## src/rtl/pipe_pkg.sv

```systemverilog
// Shared pipeline definitions: instruction classes, forwarding selects and
// the decode pipeline register layout.
package pipe_pkg;

  localparam logic [3:0] INS_NOP   = 4'h0;
  localparam logic [3:0] INS_IRMOV = 4'h1;
  localparam logic [3:0] INS_RRMOV = 4'h2;
  localparam logic [3:0] INS_OP    = 4'h3;
  localparam logic [3:0] INS_MRMOV = 4'h4;
  localparam logic [3:0] INS_JXX   = 4'h5;

  // Operand select seen by execute: register value, ALU result of the
  // instruction now in E (arriving from M), result of the one now in M
  // (arriving from W), or the immediate/zero constant.
  localparam logic [1:0] SEL_REG = 2'b00;
  localparam logic [1:0] SEL_M   = 2'b01;
  localparam logic [1:0] SEL_W   = 2'b10;
  localparam logic [1:0] SEL_C   = 2'b11;

  typedef struct packed {
    logic [3:0] ins_code;
    logic [3:0] fun_code;
    logic [3:0] ra;
    logic [3:0] rb;
    logic [7:0] val_c;
  } instr_t;

  typedef struct packed {
    instr_t     ins;
    logic [7:0] pc;
  } dreg_t;

  localparam instr_t NOP_INSTR = '0;

  // A used source takes the youngest in-flight producer; an unused one
  // keeps the class constant.
  function automatic logic [1:0] fwd_sel(input logic       used,
                                         input logic [1:0] fixed,
                                         input logic [3:0] src,
                                         input logic       we_e,
                                         input logic [3:0] dst_e,
                                         input logic       we_m,
                                         input logic [3:0] dst_m);
    logic [1:0] sel;
    sel = fixed;
    if (used) begin
      if (we_e && dst_e == src)      sel = SEL_M;
      else if (we_m && dst_m == src) sel = SEL_W;
      else                           sel = SEL_REG;
    end
    return sel;
  endfunction

endpackage

```

## src/rtl/decode_stage_if.sv

```systemverilog
// Signal bundle around the decode stage: fetch word, E/M/W feedback and the
// decoded operands handed to execute.
interface decode_stage_if #(parameter int WIDTH = 8);
  logic [23:0]      ins_f;
  logic [7:0]       increPC_f;
  logic             jmpFlag_e;
  logic             writeReg_e;
  logic             writeAluMem_e;
  logic [3:0]       dst_e;
  logic             writeReg_m;
  logic [3:0]       dst_m;
  logic             writeReg_w;
  logic [3:0]       dst_w;
  logic [WIDTH-1:0] regData_w;

  logic             stall_f;
  logic             nop_E;
  logic [3:0]       insCode_d;
  logic [3:0]       funCode_d;
  logic [3:0]       dst_d;
  logic [WIDTH-1:0] regA_d;
  logic [WIDTH-1:0] regB_d;
  logic [7:0]       valC_d;
  logic [7:0]       increPC_d;
  logic [1:0]       selA_d;
  logic [1:0]       selB_d;
  logic             writeReg_d;
  logic             writeAluMem_d;

  modport master (
    input  ins_f, increPC_f, jmpFlag_e, writeReg_e, writeAluMem_e, dst_e,
           writeReg_m, dst_m, writeReg_w, dst_w, regData_w,
    output stall_f, nop_E, insCode_d, funCode_d, dst_d, regA_d, regB_d,
           valC_d, increPC_d, selA_d, selB_d, writeReg_d, writeAluMem_d
  );

  modport slave (
    output ins_f, increPC_f, jmpFlag_e, writeReg_e, writeAluMem_e, dst_e,
           writeReg_m, dst_m, writeReg_w, dst_w, regData_w,
    input  stall_f, nop_E, insCode_d, funCode_d, dst_d, regA_d, regB_d,
           valC_d, increPC_d, selA_d, selB_d, writeReg_d, writeAluMem_d
  );
endinterface

```

## src/rtl/decode_stage_reg_file.sv

```systemverilog
// Register file: two combinational read ports with write-through bypass,
// one write port committed at posedge.
module reg_file #(
  parameter int NREG  = 16,
  parameter int WIDTH = 8,
  parameter int AW    = $clog2(NREG)
) (
  input  logic             clk,
  input  logic             rst,
  input  logic [AW-1:0]    raddr_a,
  input  logic [AW-1:0]    raddr_b,
  output logic [WIDTH-1:0] rdata_a,
  output logic [WIDTH-1:0] rdata_b,
  input  logic             we,
  input  logic [AW-1:0]    waddr,
  input  logic [WIDTH-1:0] wdata
);

  logic [WIDTH-1:0] regs_q [NREG];
  logic [WIDTH-1:0] regs_d [NREG];

  always_comb begin
    regs_d = regs_q;
    if (we) regs_d[waddr] = wdata;
  end

  always_ff @(posedge clk) begin
    if (rst) regs_q <= '{default: '0};
    else     regs_q <= regs_d;
  end

  assign rdata_a = (we && waddr == raddr_a) ? wdata : regs_q[raddr_a];
  assign rdata_b = (we && waddr == raddr_b) ? wdata : regs_q[raddr_b];

endmodule

```

## src/rtl/decode_stage.sv

```systemverilog
// Decode stage: D pipeline register, instruction class decode, operand
// forwarding selects, load-use stall and jump flush.
module decode_stage
  import pipe_pkg::*;
#(
  parameter int NREG  = 16,
  parameter int WIDTH = 8
) (
  input  logic           clk,
  input  logic           rst,
  decode_stage_if.master bus
);

  dreg_t            dreg_q, dreg_d;
  logic             use_a, use_b;
  logic [1:0]       fix_a, fix_b;
  logic             wr, wam, load_use;
  logic [3:0]       dst, code;
  logic [WIDTH-1:0] rdata_a, rdata_b;

  reg_file #(.NREG(NREG), .WIDTH(WIDTH)) u_reg_file (
    .clk     (clk),
    .rst     (rst),
    .raddr_a (dreg_q.ins.ra),
    .raddr_b (dreg_q.ins.rb),
    .rdata_a (rdata_a),
    .rdata_b (rdata_b),
    .we      (bus.writeReg_w),
    .waddr   (bus.dst_w),
    .wdata   (bus.regData_w)
  );

  always_comb begin
    use_a = 1'b0;
    use_b = 1'b0;
    fix_a = SEL_REG;
    fix_b = SEL_REG;
    wr    = 1'b0;
    wam   = 1'b0;
    dst   = '0;
    code  = dreg_q.ins.ins_code;
    case (dreg_q.ins.ins_code)
      INS_NOP:   code = INS_NOP;
      INS_IRMOV: begin fix_a = SEL_C; fix_b = SEL_C; wr = 1'b1; dst = dreg_q.ins.rb; end
      INS_RRMOV: begin use_a = 1'b1; fix_b = SEL_C; wr = 1'b1; dst = dreg_q.ins.rb; end
      INS_OP:    begin use_a = 1'b1; use_b = 1'b1; wr = 1'b1; dst = dreg_q.ins.rb; end
      INS_MRMOV: begin use_a = 1'b1; fix_b = SEL_C; wr = 1'b1; wam = 1'b1; dst = dreg_q.ins.rb; end
      INS_JXX:   begin use_a = 1'b1; use_b = 1'b1; end
      default:   code = INS_NOP;
    endcase
  end

  // A load in E cannot forward in time; hold D one cycle unless a taken
  // jump is squashing it anyway.
  always_comb begin
    load_use = bus.writeReg_e && bus.writeAluMem_e &&
               ((use_a && bus.dst_e == dreg_q.ins.ra) ||
                (use_b && bus.dst_e == dreg_q.ins.rb));
    dreg_d = dreg_q;
    if (bus.jmpFlag_e) begin
      dreg_d.ins = NOP_INSTR;
      dreg_d.pc  = '0;
    end else if (!load_use) begin
      dreg_d.ins = bus.ins_f;
      dreg_d.pc  = bus.increPC_f;
    end
  end

  always_ff @(posedge clk) begin
    if (rst) dreg_q <= '0;
    else     dreg_q <= dreg_d;
  end

  assign bus.stall_f       = load_use && !bus.jmpFlag_e;
  assign bus.nop_E         = load_use || bus.jmpFlag_e;
  assign bus.insCode_d     = code;
  assign bus.funCode_d     = dreg_q.ins.fun_code;
  assign bus.dst_d         = dst;
  assign bus.regA_d        = rdata_a;
  assign bus.regB_d        = rdata_b;
  assign bus.valC_d        = dreg_q.ins.val_c;
  assign bus.increPC_d     = dreg_q.pc;
  assign bus.writeReg_d    = wr;
  assign bus.writeAluMem_d = wam;
  assign bus.selA_d = fwd_sel(use_a, fix_a, dreg_q.ins.ra, bus.writeReg_e, bus.dst_e,
                              bus.writeReg_m, bus.dst_m);
  assign bus.selB_d = fwd_sel(use_b, fix_b, dreg_q.ins.rb, bus.writeReg_e, bus.dst_e,
                              bus.writeReg_m, bus.dst_m);

endmodule
```

## src/flat_wrapper.sv

```systemverilog
// flat-port wrapper written by rule: the top's interface ports become plain ports
module decode_stage_flat import pipe_pkg::*;
#(
  parameter int NREG  = 16,
  parameter int WIDTH = 8
)
  (clk, rst, bus_ins_f, bus_increPC_f, bus_jmpFlag_e, bus_writeReg_e, bus_writeAluMem_e, bus_dst_e, bus_writeReg_m, bus_dst_m, bus_writeReg_w, bus_dst_w, bus_regData_w, bus_stall_f, bus_nop_E, bus_insCode_d, bus_funCode_d, bus_dst_d, bus_regA_d, bus_regB_d, bus_valC_d, bus_increPC_d, bus_selA_d, bus_selB_d, bus_writeReg_d, bus_writeAluMem_d);
  decode_stage_if #(.WIDTH(WIDTH)) bus_i ();
  input  logic clk;
  input  logic rst;
  input wire logic [$bits(bus_i.ins_f)-1:0] bus_ins_f;
  input wire logic [$bits(bus_i.increPC_f)-1:0] bus_increPC_f;
  input wire logic [$bits(bus_i.jmpFlag_e)-1:0] bus_jmpFlag_e;
  input wire logic [$bits(bus_i.writeReg_e)-1:0] bus_writeReg_e;
  input wire logic [$bits(bus_i.writeAluMem_e)-1:0] bus_writeAluMem_e;
  input wire logic [$bits(bus_i.dst_e)-1:0] bus_dst_e;
  input wire logic [$bits(bus_i.writeReg_m)-1:0] bus_writeReg_m;
  input wire logic [$bits(bus_i.dst_m)-1:0] bus_dst_m;
  input wire logic [$bits(bus_i.writeReg_w)-1:0] bus_writeReg_w;
  input wire logic [$bits(bus_i.dst_w)-1:0] bus_dst_w;
  input wire logic [$bits(bus_i.regData_w)-1:0] bus_regData_w;
  output wire logic [$bits(bus_i.stall_f)-1:0] bus_stall_f;
  output wire logic [$bits(bus_i.nop_E)-1:0] bus_nop_E;
  output wire logic [$bits(bus_i.insCode_d)-1:0] bus_insCode_d;
  output wire logic [$bits(bus_i.funCode_d)-1:0] bus_funCode_d;
  output wire logic [$bits(bus_i.dst_d)-1:0] bus_dst_d;
  output wire logic [$bits(bus_i.regA_d)-1:0] bus_regA_d;
  output wire logic [$bits(bus_i.regB_d)-1:0] bus_regB_d;
  output wire logic [$bits(bus_i.valC_d)-1:0] bus_valC_d;
  output wire logic [$bits(bus_i.increPC_d)-1:0] bus_increPC_d;
  output wire logic [$bits(bus_i.selA_d)-1:0] bus_selA_d;
  output wire logic [$bits(bus_i.selB_d)-1:0] bus_selB_d;
  output wire logic [$bits(bus_i.writeReg_d)-1:0] bus_writeReg_d;
  output wire logic [$bits(bus_i.writeAluMem_d)-1:0] bus_writeAluMem_d;
  assign bus_i.ins_f = bus_ins_f;
  assign bus_i.increPC_f = bus_increPC_f;
  assign bus_i.jmpFlag_e = bus_jmpFlag_e;
  assign bus_i.writeReg_e = bus_writeReg_e;
  assign bus_i.writeAluMem_e = bus_writeAluMem_e;
  assign bus_i.dst_e = bus_dst_e;
  assign bus_i.writeReg_m = bus_writeReg_m;
  assign bus_i.dst_m = bus_dst_m;
  assign bus_i.writeReg_w = bus_writeReg_w;
  assign bus_i.dst_w = bus_dst_w;
  assign bus_i.regData_w = bus_regData_w;
  assign bus_stall_f = bus_i.stall_f;
  assign bus_nop_E = bus_i.nop_E;
  assign bus_insCode_d = bus_i.insCode_d;
  assign bus_funCode_d = bus_i.funCode_d;
  assign bus_dst_d = bus_i.dst_d;
  assign bus_regA_d = bus_i.regA_d;
  assign bus_regB_d = bus_i.regB_d;
  assign bus_valC_d = bus_i.valC_d;
  assign bus_increPC_d = bus_i.increPC_d;
  assign bus_selA_d = bus_i.selA_d;
  assign bus_selB_d = bus_i.selB_d;
  assign bus_writeReg_d = bus_i.writeReg_d;
  assign bus_writeAluMem_d = bus_i.writeAluMem_d;
  decode_stage #(.NREG(NREG), .WIDTH(WIDTH)) u_core (.clk(clk), .rst(rst), .bus(bus_i));
endmodule
```

## config.mk

```make
export PLATFORM = asap7
export DESIGN_NAME = decode_stage_flat
export DESIGN_NICKNAME = d
export VERILOG_FILES = /design/src/rtl/pipe_pkg.sv /design/src/rtl/decode_stage_if.sv /design/src/rtl/decode_stage_reg_file.sv /design/src/rtl/decode_stage.sv /design/src/flat_wrapper.sv
export SDC_FILE = /design/constraint.sdc
export NUM_CORES = 1
export LEC_CHECK = 0
export BUFFER_PORTS_ARGS = -buffer_cell BUFx2_ASAP7_75t_R
export CORE_ASPECT_RATIO = 1.25
export CORE_MARGIN = 1.5
export CORE_UTILIZATION = 60
export CORNER = BC
export CTS_CLUSTER_SIZE = 30
export DETAILED_ROUTE_END_ITERATION = 16
export GPL_TIMING_DRIVEN = 0
export PLACE_DENSITY = 0.83
export SLEW_MARGIN = 0
export SYNTH_ARGS = -nofsm -noshare
export SYNTH_HDL_FRONTEND = slang
export SYNTH_SLANG_ARGS = --single-unit
```

## constraint.sdc

```tcl
# times in ps, capacitances in fF
create_clock -name clk -period 340 [get_ports clk]
set_input_delay 85 -clock clk [delete_from_list [all_inputs] [get_ports clk]]
set_output_delay 85 -clock clk [all_outputs]
set_load 1 [all_outputs]
```

==> results of run 1 <==
registers in the layout, indices dropped and copies added, names as in the netlist:
register	flops
u_core.bus.funCode_d	4
u_core.bus.increPC_d	8
u_core.bus.valC_d	8
u_core.dreg_q	12
u_core.u_reg_file.regs_q	128
worst max-delay path, cell delays in order (launching register included):
cell and delay, ps:
DFFHQNx1 39, BUFx6f 18, BUFx12f 15, XNOR2x2 25, OR3x1 27, OR3x2 37
OA21x2 24, BUFx3 14
cell usage in the layout (no fill, tap or decap), drive strengths merged:
| master | Yosys | final |
|---|---|---|
| OR5 | 2 | 2 |
| CKINVDC | 0 | 6 |
| NOR2 | 5 | 5 |
| NAND2 | 254 | 254 |
| AND2 | 8 | 8 |
| BUF | 134 | 267 |
| OR4 | 3 | 3 |
| AND4 | 5 | 5 |
| XNOR2 | 12 | 12 |
| OA21 | 18 | 18 |
| TIELO | 1 | 1 |
| OR3 | 8 | 8 |
| OR2 | 9 | 9 |
| INV | 103 | 111 |
| NOR3 | 1 | 1 |
| DFFHQN | 160 | 160 |
| OA211 | 286 | 286 |
| AND3 | 8 | 8 |
| AND5 | 1 | 1 |
| AOI21 | 1 | 1 |
| OAI21 | 1 | 1 |
| AO21 | 69 | 69 |
| OA33 | 32 | 32 |
| AOI211 | 1 | 1 |
| XOR2 | 13 | 13 |
final timing paths:
check / from / slack (ps) / to
min: rst / 29 / u_core.dreg_q[29]
max: u_core.dreg_q[16] / -16 / bus_regB_d[3]
max reg2reg: u_core.dreg_q[16] / 75 / u_core.dreg_q[21]
min reg2reg: u_core.u_reg_file.regs_q[98] / 57 / u_core.u_reg_file.regs_q[98]
metal layers:
metal	track usage (%)	share of wire [%]	vias up
M3	29.2	47	1291
M4	4.65	15	291
M2	30.1	29	6273
M1	-	-	4277
M5	7.38	8.4	6
M6	0	0.024	0
M7	0	0	-
area by class of cell:
type	instances	area, um^2	share of cell area, %
plain buffers	133	13.0	8.08
clock buffers	18	3.81	2.36
clock inverters	14	3.03	1.88
inverters	103	4.53	2.81
multi-input cells	737	77.6	48.0
flip-flops and latches	160	46.7	28.9
well taps	124	3.62	2.24
tie cells	1	0.0437	0.0271
repair buffers	116	9.16	5.67
timing repair:
| action | CTS | global route |
|---|---|---|
| gates resized for setup | 91 | 7 |
| hold buffers | 0 | 0 |
| cloned | 5 | 0 |
| setup buffers | 5 | 1 |
| pin swaps | 26 | 9 |
| endpoints found under the setup margin | 19 | 19 |
| endpoints found under the hold margin | 0 | 0 |
power by group:
group	internal (mW)	switching, mW	total, mW
combinational	0.170	0.153	0.323
clock	0.362	0.359	0.721
sequential	0.733	0.0167	0.750
through the flow:
stage / hold slack [ps] / power (mW) / setup slack [ps]
6_report: 29.0 / 1.79 / -15.8
5_1_grt: 27.4 / 1.82 / -18.2
4_1_cts: 29.0 / 1.79 / -9.45
3_5_place_dp: 56.8 / 1.07 / 7.01
3_3_place_gp: 56.3 / 1.07 / 6.07
2_1_floorplan: 55.5 / 0.995 / 44.1
cells by family after synthesis:
kind of cell | share of synthesized area [%]
simple gates | 19.3
other cells | 0.0314
xor+xnor | 2.88
flops | 33.5
compound gates | 33.2
buf+inv | 11.1
==> tab_implementation.tex, run 1 <==
\begin{tabular}{lr}
\hline
Metric & Value \\
\hline
\multicolumn{2}{l}{\textbf{Outcome}} \\
\quad Run status & finished with violations \\
\quad Failing checks & negative setup slack \\
\multicolumn{2}{l}{\textbf{Worst hold path}} \\
\quad Worst min path class & input pin to register \\
\quad Worst Hold Path Cells & 2 \\
\multicolumn{2}{l}{\textbf{Synthesis}} \\
\quad Share of flip-flops with an asynchronous set or reset after synthesis & 0\% \\
\quad Post-synth net total & 1194 \\
\quad Dominant cell by count in the synthesized netlist & OA211x2 \\
\quad Yosys warning count & 1 \\
\quad Synth Instances & 1135 \\
\quad Flip-flop cell with the highest count after synthesis & DFFHQNx1 \\
\quad Dominant cell type by area after synthesis & DFFHQNx1 \\
\quad Dominant cells by area after synthesis & DFFHQNx1 (33\%), OA211x2 (24\%), NAND2x1 (16\%) \\
\quad Most frequent cells after synthesis & OA211x2 (286), NAND2x1 (254), DFFHQNx1 (160) \\
\quad Register area share after synthesis & 33.5\% \\
\quad Syn\_area\_per\_cell & 0.123 um\^{}2 \\
\quad Flops \& latches, synth & 160 \\
\quad Distinct cells, synth & 28 \\
\quad Top cell type's share of synthesized area & 33.5\% \\
\quad Synth Cell Area & 139 um\^{}2 \\
\multicolumn{2}{l}{\textbf{Power}} \\
\quad Reported leakage power & 117 nW \\
\quad Power Dens Cells & 11100 nW/um\^{}2 \\
\quad Worst ir drop on vdd & 6.17 mV \\
\multicolumn{2}{l}{\textbf{Die}} \\
\quad I/O pin count & 111 \\
\quad Rows & 62 \\
\quad Die height & 20.0 um \\
\quad Chip Width & 16.6 um \\
\quad Die ar. & 333 um\^{}2 \\
\quad Starting density of the core & 61.2\% \\
\quad Core footprint & 228 um\^{}2 \\
\multicolumn{2}{l}{\textbf{Drt}} \\
\quad Detailed router's first-iteration violation count & 471 \\
\quad Wire length on M3 & 1960 um \\
\quad Sum of routed wire length over all layers & 4170 um \\
\quad Via-per-instance ratio & 8.63 \\
\quad DR vias & 12138 \\
\quad Initial DRT Pass Iterations & 4 \\
\quad Post-detailed-route count of antenna-violating nets & 0 \\
\quad M4 WL & 630 um \\
\quad DRT M2 WL & 1230 um \\
\quad DRC viols & 0 \\
\quad Routed WL per cell & 2.97 um \\
\multicolumn{2}{l}{\textbf{Finish}} \\
\quad Post-route insts no fill & 1406 \\
\quad Count of antenna diodes in the layout & 0 \\
\quad Layout Area Growth over Synthesis & 15.8\% \\
\quad Share of final-layout standard cells stronger than drive strength 1 & 52.0\% \\
\quad Final-layout fill cell count & 1150 \\
\quad Final Cell Area & 161 um\^{}2 \\
\quad Layout net count & 1328 \\
\quad Core Util, Final & 70.9\% \\
\multicolumn{2}{l}{\textbf{STA}} \\
\quad Total count of max-transition violations in the final report & 0 \\
\quad Upper clock frequency limit & 2.81 GHz \\
\quad Worst max-slew margin expressed relative to the limit & 81.2\% \\
\quad Total negative setup slack & -175 ps \\
\quad Minimum clock period & 356 ps \\
\quad RSZ-0062 raised after global routing & yes \\
\quad Post-route clock period utilization & 105\% \\
\quad Setup ws final & -15.8 ps \\
\quad Total of endpoints with negative setup slack in the final report & 18 \\
\quad Worst-margin pin slew & 60.2 ps \\
\quad Skew final & 4.88 ps \\
\quad Final hold violations & 0 \\
\multicolumn{2}{l}{\textbf{Global routing}} \\
\quad Remaining global-route overflow & 0 \\
\quad Vias in the first global route & 10687 \\
\quad First-pass GRT wire length & 6060 um \\
\quad Largest net degree at the start of global routing & 19 \\
\quad Tot GR Track Use & 14.6\% \\
\multicolumn{2}{l}{\textbf{Clock network}} \\
\quad TritonCTS buffer count & 17 \\
\quad Clock slew seen by the registers of the worst setup and hold paths & 15 ps \\
\quad Clock insertion delay at the later pin of the skew report & 66 ps \\
\quad CTS root buf & BUFx4 \\
\quad Max Root-Sink Buffers & 2 \\
\quad Clock H-tree levels & 4 \\
\quad Number of sinks driven by the clock tree & 160 \\
\quad TritonCTS clock tree & done \\
\multicolumn{2}{l}{\textbf{Run}} \\
\quad Maximum capacitance violations & 0 \\
\multicolumn{2}{l}{\textbf{Critical path}} \\
\quad Kind of start point of the critical path & register \\
\quad Top fanout value on the critical path & 8 \\
\quad WS Path Type & register to output port \\
\quad Worst EP required & 255 ps \\
\quad Kind of capture point of the worst setup path & output port \\
\quad Reg2Reg Depth & 10 \\
\quad Crit path arrival time & 271 ps \\
\multicolumn{2}{l}{\textbf{Placement}} \\
\quad Quantity of I/O buffers inserted on ports & 105 \\
\quad DP Wirelength & 3080 um \\
\quad Cell area after placement & 151 um\^{}2 \\
\quad RePlAce Congestion & 0.694 \\
\quad Placed cell count & 1364 \\
\hline
\end{tabular}
No activity file was read; power rests on OpenSTA's default activity.
==> run 2: changes to the inputs <==
--- a/config.mk
+++ b/config.mk
@@ -8,12 +8,13 @@
 export BUFFER_PORTS_ARGS = -buffer_cell BUFx2_ASAP7_75t_R
 export CORE_ASPECT_RATIO = 1.25
 export CORE_MARGIN = 1.5
-export CORE_UTILIZATION = 60
+export CORE_UTILIZATION = 50
 export CORNER = BC
+export CTS_BUF_LIST = BUFx2_ASAP7_75t_R
 export CTS_CLUSTER_SIZE = 30
 export DETAILED_ROUTE_END_ITERATION = 16
 export GPL_TIMING_DRIVEN = 0
-export PLACE_DENSITY = 0.83
+export PLACE_DENSITY = 0.71
 export SLEW_MARGIN = 0
 export SYNTH_ARGS = -nofsm -noshare
 export SYNTH_HDL_FRONTEND = slang
==> tab_implementation.tex, run 2 (synthesis gave the netlist of run 1 again) <==
\begin{tabular}{lr}
\hline
Metric & Value \\
\hline
\multicolumn{2}{l}{\textbf{Outcome}} \\
\quad Run status & finished with violations \\
\quad Failing checks & negative setup slack \\
\multicolumn{2}{l}{\textbf{Placement}} \\
\quad DP Wirelength & 3180 um (+3.4\%) \\
\quad RePlAce Congestion & 0.698 (+0.68\%) \\
\quad Quantity of I/O buffers inserted on ports & 105 (unchanged) \\
\quad Placed cell count & 1376 (+0.88\%) \\
\quad Placement-stage worst setup slack & 5.32 ps (-1.69 ps) \\
\multicolumn{2}{l}{\textbf{Finish}} \\
\quad Commonest cells after routing, fill and taps aside & OA211x2 (286), NAND2x1 (252), BUFx2 (198) \\
\quad Number of flip-flops in the largest register & 128 (unchanged) \\
\quad Largest register by flop count & u\_core.u\_reg\_file.regs\_q \\
\quad Share of final-layout standard cells stronger than drive strength 1 & 52.0\% (-0.078 points) \\
\quad Layout Area Growth over Synthesis & 12.7\% \\
\quad Count of antenna diodes in the layout & 0 (unchanged) \\
\quad Final-layout fill cell count & 1531 (+33\%) \\
\quad Post-route insts no fill & 1418 (+0.85\%) \\
\quad Core Util, Final & 57.4\% (-13 points) \\
\quad Most common cell after layout, fill and taps aside & OA211x2 \\
\quad Top Registers & u\_core.u\_reg\_file.regs\_q x128, u\_core.dreg\_q x12 \\
\quad Layout net count & 1329 (+0.075\%) \\
\multicolumn{2}{l}{\textbf{Worst hold path}} \\
\quad Worst min-delay path endpoint & u\_core.dreg\_q[29] \\
\quad Worst min path class & input pin to register \\
\quad Critical hold path startpoint & rst \\
\quad Worst Hold Path Cells & 2 (unchanged) \\
\multicolumn{2}{l}{\textbf{Critical path}} \\
\quad Crit path arrival time & 270 ps (about the same) \\
\quad Reg2Reg Depth & 9 (-1) \\
\quad WS Path Type & register to output port \\
\quad Kind of capture point of the worst setup path & output port \\
\quad Reg2Reg Capture Point & u\_core.bus.funCode\_d[2] \\
\quad Startpoint of the most critical register-to-register path & u\_core.dreg\_q[16] \\
\quad Top fanout value on the critical path & 10 (+2) \\
\quad Kind of start point of the critical path & register \\
\quad Worst EP required & 255 ps (about the same) \\
\quad Minimum setup slack among reg-to-reg paths & 83 ps (+8 ps) \\
\multicolumn{2}{l}{\textbf{Global routing}} \\
\quad Remaining global-route overflow & 0 (unchanged) \\
\quad Global Route M3 Usage & 25.5\% (-3.6 points) \\
\quad Tot GR Track Use & 12.8\% (-1.8 points) \\
\quad Busiest grt layer & M2 \\
\quad M2 Usage GRT & 27.9\% (-2.3 points) \\
\quad Vias in the first global route & 10287 (-3.7\%) \\
\quad Largest net degree at the start of global routing & 18 (-1) \\
\quad First-pass GRT wire length & 6130 um (+1.2\%) \\
\quad M4 Usage GRT & 3.19\% (-1.5 points) \\
\multicolumn{2}{l}{\textbf{Die}} \\
\quad Chip Width & 17.9 um (+7.8\%) \\
\quad I/O pin count & 111 (unchanged) \\
\quad Starting density of the core & 50.9\% (-10 points) \\
\quad Core footprint & 274 um\^{}2 (+20\%) \\
\quad Die ar. & 389 um\^{}2 (+17\%) \\
\quad Rows & 68 (+9.7\%) \\
\quad Die height & 21.7 um (+8.1\%) \\
\multicolumn{2}{l}{\textbf{Drt}} \\
\quad DR vias & 11976 (-1.3\%) \\
\quad Wire length on M3 & 2040 um (+4.0\%) \\
\quad Detailed router's first-iteration violation count & 307 (-35\%) \\
\quad DRC viols & 0 (unchanged) \\
\quad Routed WL per cell & 3.01 um (+1.7\%) \\
\quad Sum of routed wire length over all layers & 4270 um (+2.5\%) \\
\quad Initial DRT Pass Iterations & 4 (unchanged) \\
\quad M4 WL & 565 um (-10\%) \\
\quad Post-detailed-route count of antenna-violating nets & 0 (unchanged) \\
\quad DRT M2 WL & 1390 um (+13\%) \\
\quad Via-per-instance ratio & 8.45 (-2.2\%) \\
\multicolumn{2}{l}{\textbf{STA}} \\
\quad Skew final & 4.09 ps (-0.798 ps) \\
\quad RSZ-0062 raised after global routing & yes \\
\quad Final-layout worst hold slack & 29.9 ps (+0.893 ps) \\
\quad Total of endpoints with negative setup slack in the final report & 17 (-1) \\
\quad Worst max-slew margin expressed relative to the limit & 80.5\% (-0.70 points) \\
\quad Worst-margin pin slew & 62.4 ps (+2.25 ps) \\
\quad Setup ws final & -15.3 ps (+0.485 ps) \\
\quad Upper clock frequency limit & 2.81 GHz (+0.14\%) \\
\quad Minimum clock period & 355 ps (-0.485 ps) \\
\quad Post-route clock period utilization & 104\% (-0.14 points) \\
\quad Final hold violations & 0 (unchanged) \\
\quad Total count of max-transition violations in the final report & 0 (unchanged) \\
\multicolumn{2}{l}{\textbf{Power}} \\
\quad Reported leakage power & 113 nW (-3.5\%) \\
\quad Combinational fraction of design power & 22.5\% (+4.5 points) \\
\quad Design internal power & 993 uW (-22\%) \\
\quad Power Dens Cells & 9110 nW/um\^{}2 (-18\%) \\
\quad Psw & 438 uW (-17\%) \\
\quad Worst ir drop on vdd & 3.10 mV (-50\%) \\
\quad Proportion of power drawn by flip-flops and latches & 52.1\% (+10 points) \\
\quad Switching part of the total power & 30.6\% (+1.1 points) \\
\quad Design Power & 1.43 mW (-20\%) \\
\quad Clock power share & 25.3\% (-15 points) \\
\multicolumn{2}{l}{\textbf{Clock network}} \\
\quad Clock H-tree levels & 4 (unchanged) \\
\quad TritonCTS clock tree & done \\
\quad Clock insertion delay at the later pin of the skew report & 63 ps (-4 ps) \\
\quad CTS root buf & BUFx2 \\
\quad TritonCTS buffer count & 17 (unchanged) \\
\quad Post-CTS Hold Fix Bufs & 0 (unchanged) \\
\quad Max Root-Sink Buffers & 2 (unchanged) \\
\quad Number of sinks driven by the clock tree & 160 (unchanged) \\
\quad Clock slew seen by the registers of the worst setup and hold paths & 31 ps (+16 ps) \\
\multicolumn{2}{l}{\textbf{Run}} \\
\quad Maximum capacitance violations & 0 (unchanged) \\
\hline
\end{tabular}
run 2: cell types whose count changed in the layout (fill, tap and decap cells not counted), moves of 3 or more:
| cell | delta |
|---|---|
| INVx2 | +4 |
| BUFx6f | -3 |
| INVx3 | +4 |
| BUFx2 | +21 |
| BUFx10 | -16 |
| INVx8 | -4 |
| BUFx4f | +3 |
run 2: final cells by class:
type / instances / area [um^2] / share of cell area (%)
inverters: 103 / 4.55 / 2.90
clock inverters: 12 / 0.889 / 0.566
tie cells: 1 / 0.0437 / 0.0278
clock buffers: 19 / 1.39 / 0.882
well taps: 136 / 3.97 / 2.52
plain buffers: 132 / 13.0 / 8.26
flip-flops and latches: 160 / 46.7 / 29.7
multi-input cells: 737 / 77.5 / 49.3
repair buffers: 118 / 9.20 / 5.86
run 2: how the worst max path moves through the flow:
stage	startpoint	end	slack, ps
after floorplan	bus_dst_w[0]	bus_regB_d[0]	44
after global placement	bus_dst_e[2]	bus_stall_f	5
after detailed placement	bus_dst_e[2]	bus_stall_f	5
after CTS	u_core.dreg_q[16]	bus_regB_d[6]	-14
after global routing	u_core.dreg_q[16]	bus_regB_d[3]	-22
final	u_core.dreg_q[16]	bus_regB_d[2]	-15
run 2: worst max-delay path: stages (launching register included):
cell      delay (ps)
DFFHQNx1          43
BUFx6f            18
BUFx12f           15
BUFx12f           13
NAND2x1            7
OA211x2           28
OA33x2            31
AO21x1            17
OA21x2            13
BUFx2             13
run 2: timing repair:
item                       CTS  global route
cloned                       5             0
resized for setup           83            11
setup endpoints to repair   19            20
setup buffers                7             1
pin swaps                   22            20
hold endpoints to repair     0             0
run 2: per-stage QoR:
stage | setup TNS [ps] | area (um^2)
2_1_floorplan | 0 | 139
3_3_place_gp | 0 | 151
3_5_place_dp | 0 | 151
4_1_cts | -163 | 157
5_1_grt | -324 | 157
6_report | -180 | 157
run 2: metal layers:
metal | vias up | share of wire, %
M1 | 4278 | -
M2 | 6306 | 32
M3 | 1166 | 48
M4 | 215 | 13
M5 | 9 | 6.6
M6 | 2 | 0.047
M7 | - | 0
run 2: power by group through the flow:
stage               clock (mW)  combinational, mW  sequential [mW]
floorplan                    0              0.224            0.770
global placement             0              0.300            0.773
detailed placement           0              0.301            0.773
CTS                      0.363              0.317            0.745
global route             0.383              0.331            0.747
finish                   0.363              0.323            0.746
==> run 3: changes to the inputs <==
--- a/config.mk
+++ b/config.mk
@@ -6,6 +6,7 @@
 export NUM_CORES = 1
 export LEC_CHECK = 0
 export BUFFER_PORTS_ARGS = -buffer_cell BUFx2_ASAP7_75t_R
+export CAP_MARGIN = 40
 export CORE_ASPECT_RATIO = 1.25
 export CORE_MARGIN = 1.5
 export CORE_UTILIZATION = 50
@@ -15,6 +16,7 @@
 export DETAILED_ROUTE_END_ITERATION = 16
 export GPL_TIMING_DRIVEN = 0
 export PLACE_DENSITY = 0.71
+export SKIP_LAST_GASP = 1
 export SLEW_MARGIN = 0
 export SYNTH_ARGS = -nofsm -noshare
 export SYNTH_HDL_FRONTEND = slang
==> constraint.sdc (replaced) <==
# times in ps, capacitances in fF
create_clock -name clk -period 450 [get_ports clk]
set_input_delay 112.5 -clock clk [delete_from_list [all_inputs] [get_ports clk]]
set_output_delay 112.5 -clock clk [all_outputs]
set_load 1 [all_outputs]
==> tab_implementation.tex, run 3 (synthesis gave the netlist of run 1 again) <==
\begin{tabular}{lr}
\hline
Metric & Value \\
\hline
\multicolumn{2}{l}{\textbf{Outcome}} \\
\quad Run status & completed \\
\multicolumn{2}{l}{\textbf{STA}} \\
\quad Final hold violations & 0 (unchanged) \\
\quad Minimum clock period & 404 ps \\
\quad Upper clock frequency limit & 2.48 GHz \\
\quad Total of endpoints with negative setup slack in the final report & 0 (-17) \\
\quad RSZ-0062 raised after global routing & no \\
\quad Total count of max-transition violations in the final report & 0 (unchanged) \\
\quad Worst-margin pin slew & 60.6 ps (-1.81 ps) \\
\quad Skew final & 4.02 ps (-0.0627 ps) \\
\quad Total negative setup slack & 0 ps (+180 ps) \\
\quad Post-route clock period utilization & 89.7\% \\
\quad Worst max-slew margin expressed relative to the limit & 81.1\% (+0.57 points) \\
\multicolumn{2}{l}{\textbf{Power}} \\
\quad Psw & 326 uW (-25\%) \\
\quad Switching part of the total power & 30.6\% (about the same) \\
\quad Power Dens Cells & 6950 nW/um\^{}2 (-24\%) \\
\quad Reported leakage power & 106 nW (-5.9\%) \\
\quad Design internal power & 740 uW (-25\%) \\
\quad Clock power share & 25.5\% (+0.2 points) \\
\quad Combinational fraction of design power & 21.6\% (-0.9 points) \\
\quad Proportion of power drawn by flip-flops and latches & 52.8\% (+0.7 points) \\
\quad Worst ir drop on vdd & 2.32 mV (-25\%) \\
\multicolumn{2}{l}{\textbf{Drt}} \\
\quad Via-per-instance ratio & 8.42 (-0.30\%) \\
\quad Wire length on M3 & 2030 um (-0.54\%) \\
\quad Post-detailed-route count of antenna-violating nets & 0 (unchanged) \\
\quad DRT M2 WL & 1380 um (-0.58\%) \\
\quad Sum of routed wire length over all layers & 4230 um (-1.1\%) \\
\quad DR vias & 11847 (-1.1\%) \\
\quad Detailed router's first-iteration violation count & 362 (+18\%) \\
\quad Initial DRT Pass Iterations & 4 (unchanged) \\
\quad Routed WL per cell & 3.00 um (-0.30\%) \\
\quad DRC viols & 0 (unchanged) \\
\quad M4 WL & 543 um (-3.9\%) \\
\multicolumn{2}{l}{\textbf{Placement}} \\
\quad Quantity of I/O buffers inserted on ports & 105 (unchanged) \\
\quad DP Wirelength & 3180 um (unchanged) \\
\quad RePlAce Congestion & 0.698 (unchanged) \\
\multicolumn{2}{l}{\textbf{Clock network}} \\
\quad TritonCTS buffer count & 17 (unchanged) \\
\quad Number of sinks driven by the clock tree & 160 (unchanged) \\
\quad TritonCTS clock tree & done \\
\quad Clock H-tree levels & 4 (unchanged) \\
\quad Clock slew seen by the registers of the worst setup and hold paths & 30 ps (about the same) \\
\quad Post-CTS Hold Fix Bufs & 0 (unchanged) \\
\quad CTS root buf & BUFx2 \\
\quad Post-CTS Resized & 0 (-100\%) \\
\quad Clock insertion delay at the later pin of the skew report & 63 ps (about the same) \\
\quad Count of buffers added by post-CTS timing repair for setup & 0 (-7) \\
\quad Max Root-Sink Buffers & 2 (unchanged) \\
\multicolumn{2}{l}{\textbf{Global routing}} \\
\quad Global Route M3 Usage & 25.5\% (about the same) \\
\quad Busiest grt layer & M2 \\
\quad M2 Usage GRT & 27.6\% (-0.24 points) \\
\quad Tot GR Track Use & 12.7\% (-0.11 points) \\
\quad M4 Usage GRT & 3.18\% (-0.010 points) \\
\quad Vias in the first global route & 10192 (-0.92\%) \\
\quad Remaining global-route overflow & 0 (unchanged) \\
\quad First-pass GRT wire length & 6080 um (-0.93\%) \\
\quad Largest net degree at the start of global routing & 17 (-1) \\
\multicolumn{2}{l}{\textbf{Finish}} \\
\quad Share of final-layout standard cells stronger than drive strength 1 & 51.0\% (-0.97 points) \\
\quad Most common cell after layout, fill and taps aside & OA211x2 \\
\quad Area taken by multi-input logic gates & 77.2 um\^{}2 (-0.36\%) \\
\quad Layout Area Growth over Synthesis & 9.97\% \\
\quad Layout net count & 1318 (-0.83\%) \\
\quad Final-layout fill cell count & 1558 (+1.8\%) \\
\quad Count of antenna diodes in the layout & 0 (unchanged) \\
\quad Core Util, Final & 56.0\% (-1.4 points) \\
\quad Top Registers & u\_core.u\_reg\_file.regs\_q x128, u\_core.dreg\_q x12 \\
\quad Number of flip-flops in the largest register & 128 (unchanged) \\
\quad Largest register by flop count & u\_core.u\_reg\_file.regs\_q \\
\quad Register area & 46.7 um\^{}2 (unchanged) \\
\quad Commonest cells after routing, fill and taps aside & OA211x2 (286), NAND2x1 (254), BUFx2 (238) \\
\multicolumn{2}{l}{\textbf{Run}} \\
\quad Maximum capacitance violations & 0 (unchanged) \\
\multicolumn{2}{l}{\textbf{Critical path}} \\
\quad Kind of start point of the critical path & register \\
\quad Worst EP required & 338 ps (+83 ps) \\
\quad Crit path arrival time & 291 ps (+21 ps) \\
\quad Minimum setup slack among reg-to-reg paths & 234 ps (+151 ps) \\
\quad WS Path Type & register to output port \\
\quad Top fanout value on the critical path & 10 (unchanged) \\
\quad Kind of capture point of the worst setup path & output port \\
\multicolumn{2}{l}{\textbf{Worst hold path}} \\
\quad Worst min path class & input pin to register \\
\multicolumn{2}{l}{\textbf{Die}} \\
\quad Chip Width & 17.9 um (unchanged) \\
\quad Die height & 21.7 um (unchanged) \\
\quad Core footprint & 274 um\^{}2 (unchanged) \\
\quad Starting density of the core & 50.9\% (unchanged) \\
\quad Die ar. & 389 um\^{}2 (unchanged) \\
\quad Rows & 68 (unchanged) \\
\quad I/O pin count & 111 (unchanged) \\
\hline
\end{tabular}
==> run 3: worst paths after layout <==
check | startpoint | endpoint | cells after the start
worst max-delay path | u_core.dreg_q[16] | bus_regB_d[2] | 9
worst min-delay path | rst | u_core.dreg_q[29] | 2
worst max register to register | u_core.dreg_q[22] | u_core.bus.funCode_d[2] | 7
worst min register to register | u_core.u_reg_file.regs_q[99] | u_core.u_reg_file.regs_q[99] | 2
==> run 3: per-stage QoR <==
stage / total power [mW] / instance area [um^2] / cells / setup WS [ps] / hold slack, ps
2_1_floorplan: 0.752 / 139 / 1135 / 99.1 / 55.5
3_3_place_gp: 0.810 / 151 / 1376 / 59.8 / 56.3
3_5_place_dp: 0.811 / 151 / 1376 / 60.3 / 56.6
4_1_cts: 1.07 / 153 / 1407 / 49.8 / 55.0
5_1_grt: 1.09 / 153 / 1407 / 39.6 / 52.9
6_report: 1.07 / 153 / 1407 / 46.2 / 57.0
==> run 3: power groups by stage <==
stage                     clock (mW)  combinational (mW)  sequential [mW]
after detailed placement           0               0.227            0.584
after global placement             0               0.227            0.584
final                          0.272               0.231            0.563
after CTS                      0.275               0.228            0.563
after floorplan                    0               0.169            0.582
after global routing           0.289               0.237            0.564
==> run 3: critical path: stages (launching register included) <==
cell and delay, ps:
DFFHQNx1 40, BUFx3 19, BUFx3 22, BUFx3 26, NAND2x1 8, OA211x2 28
OA33x2 31, AO21x1 18, OA21x2 13, BUFx2 14
==> run 3: final cells by class <==
cell class                      count  area share [%]
Timing Repair Buffer              105            4.99
Buffer                            134            7.19
Multi-Input combinational cell    737            50.3
Tap cell                          136            2.59
Clock inverter                     12           0.580
Sequential cell                   160            30.4
Inverter                          103            2.94
Clock buffer                       19           0.903
Tie cell                            1          0.0285
==> run 3: routing by layer <==
layer,vias up,part of all wire [%]
M1,4257,-
M2,6304,33
M3,1068,48
M4,203,13
M5,13,6.4
M6,2,0.14
M7,-,0
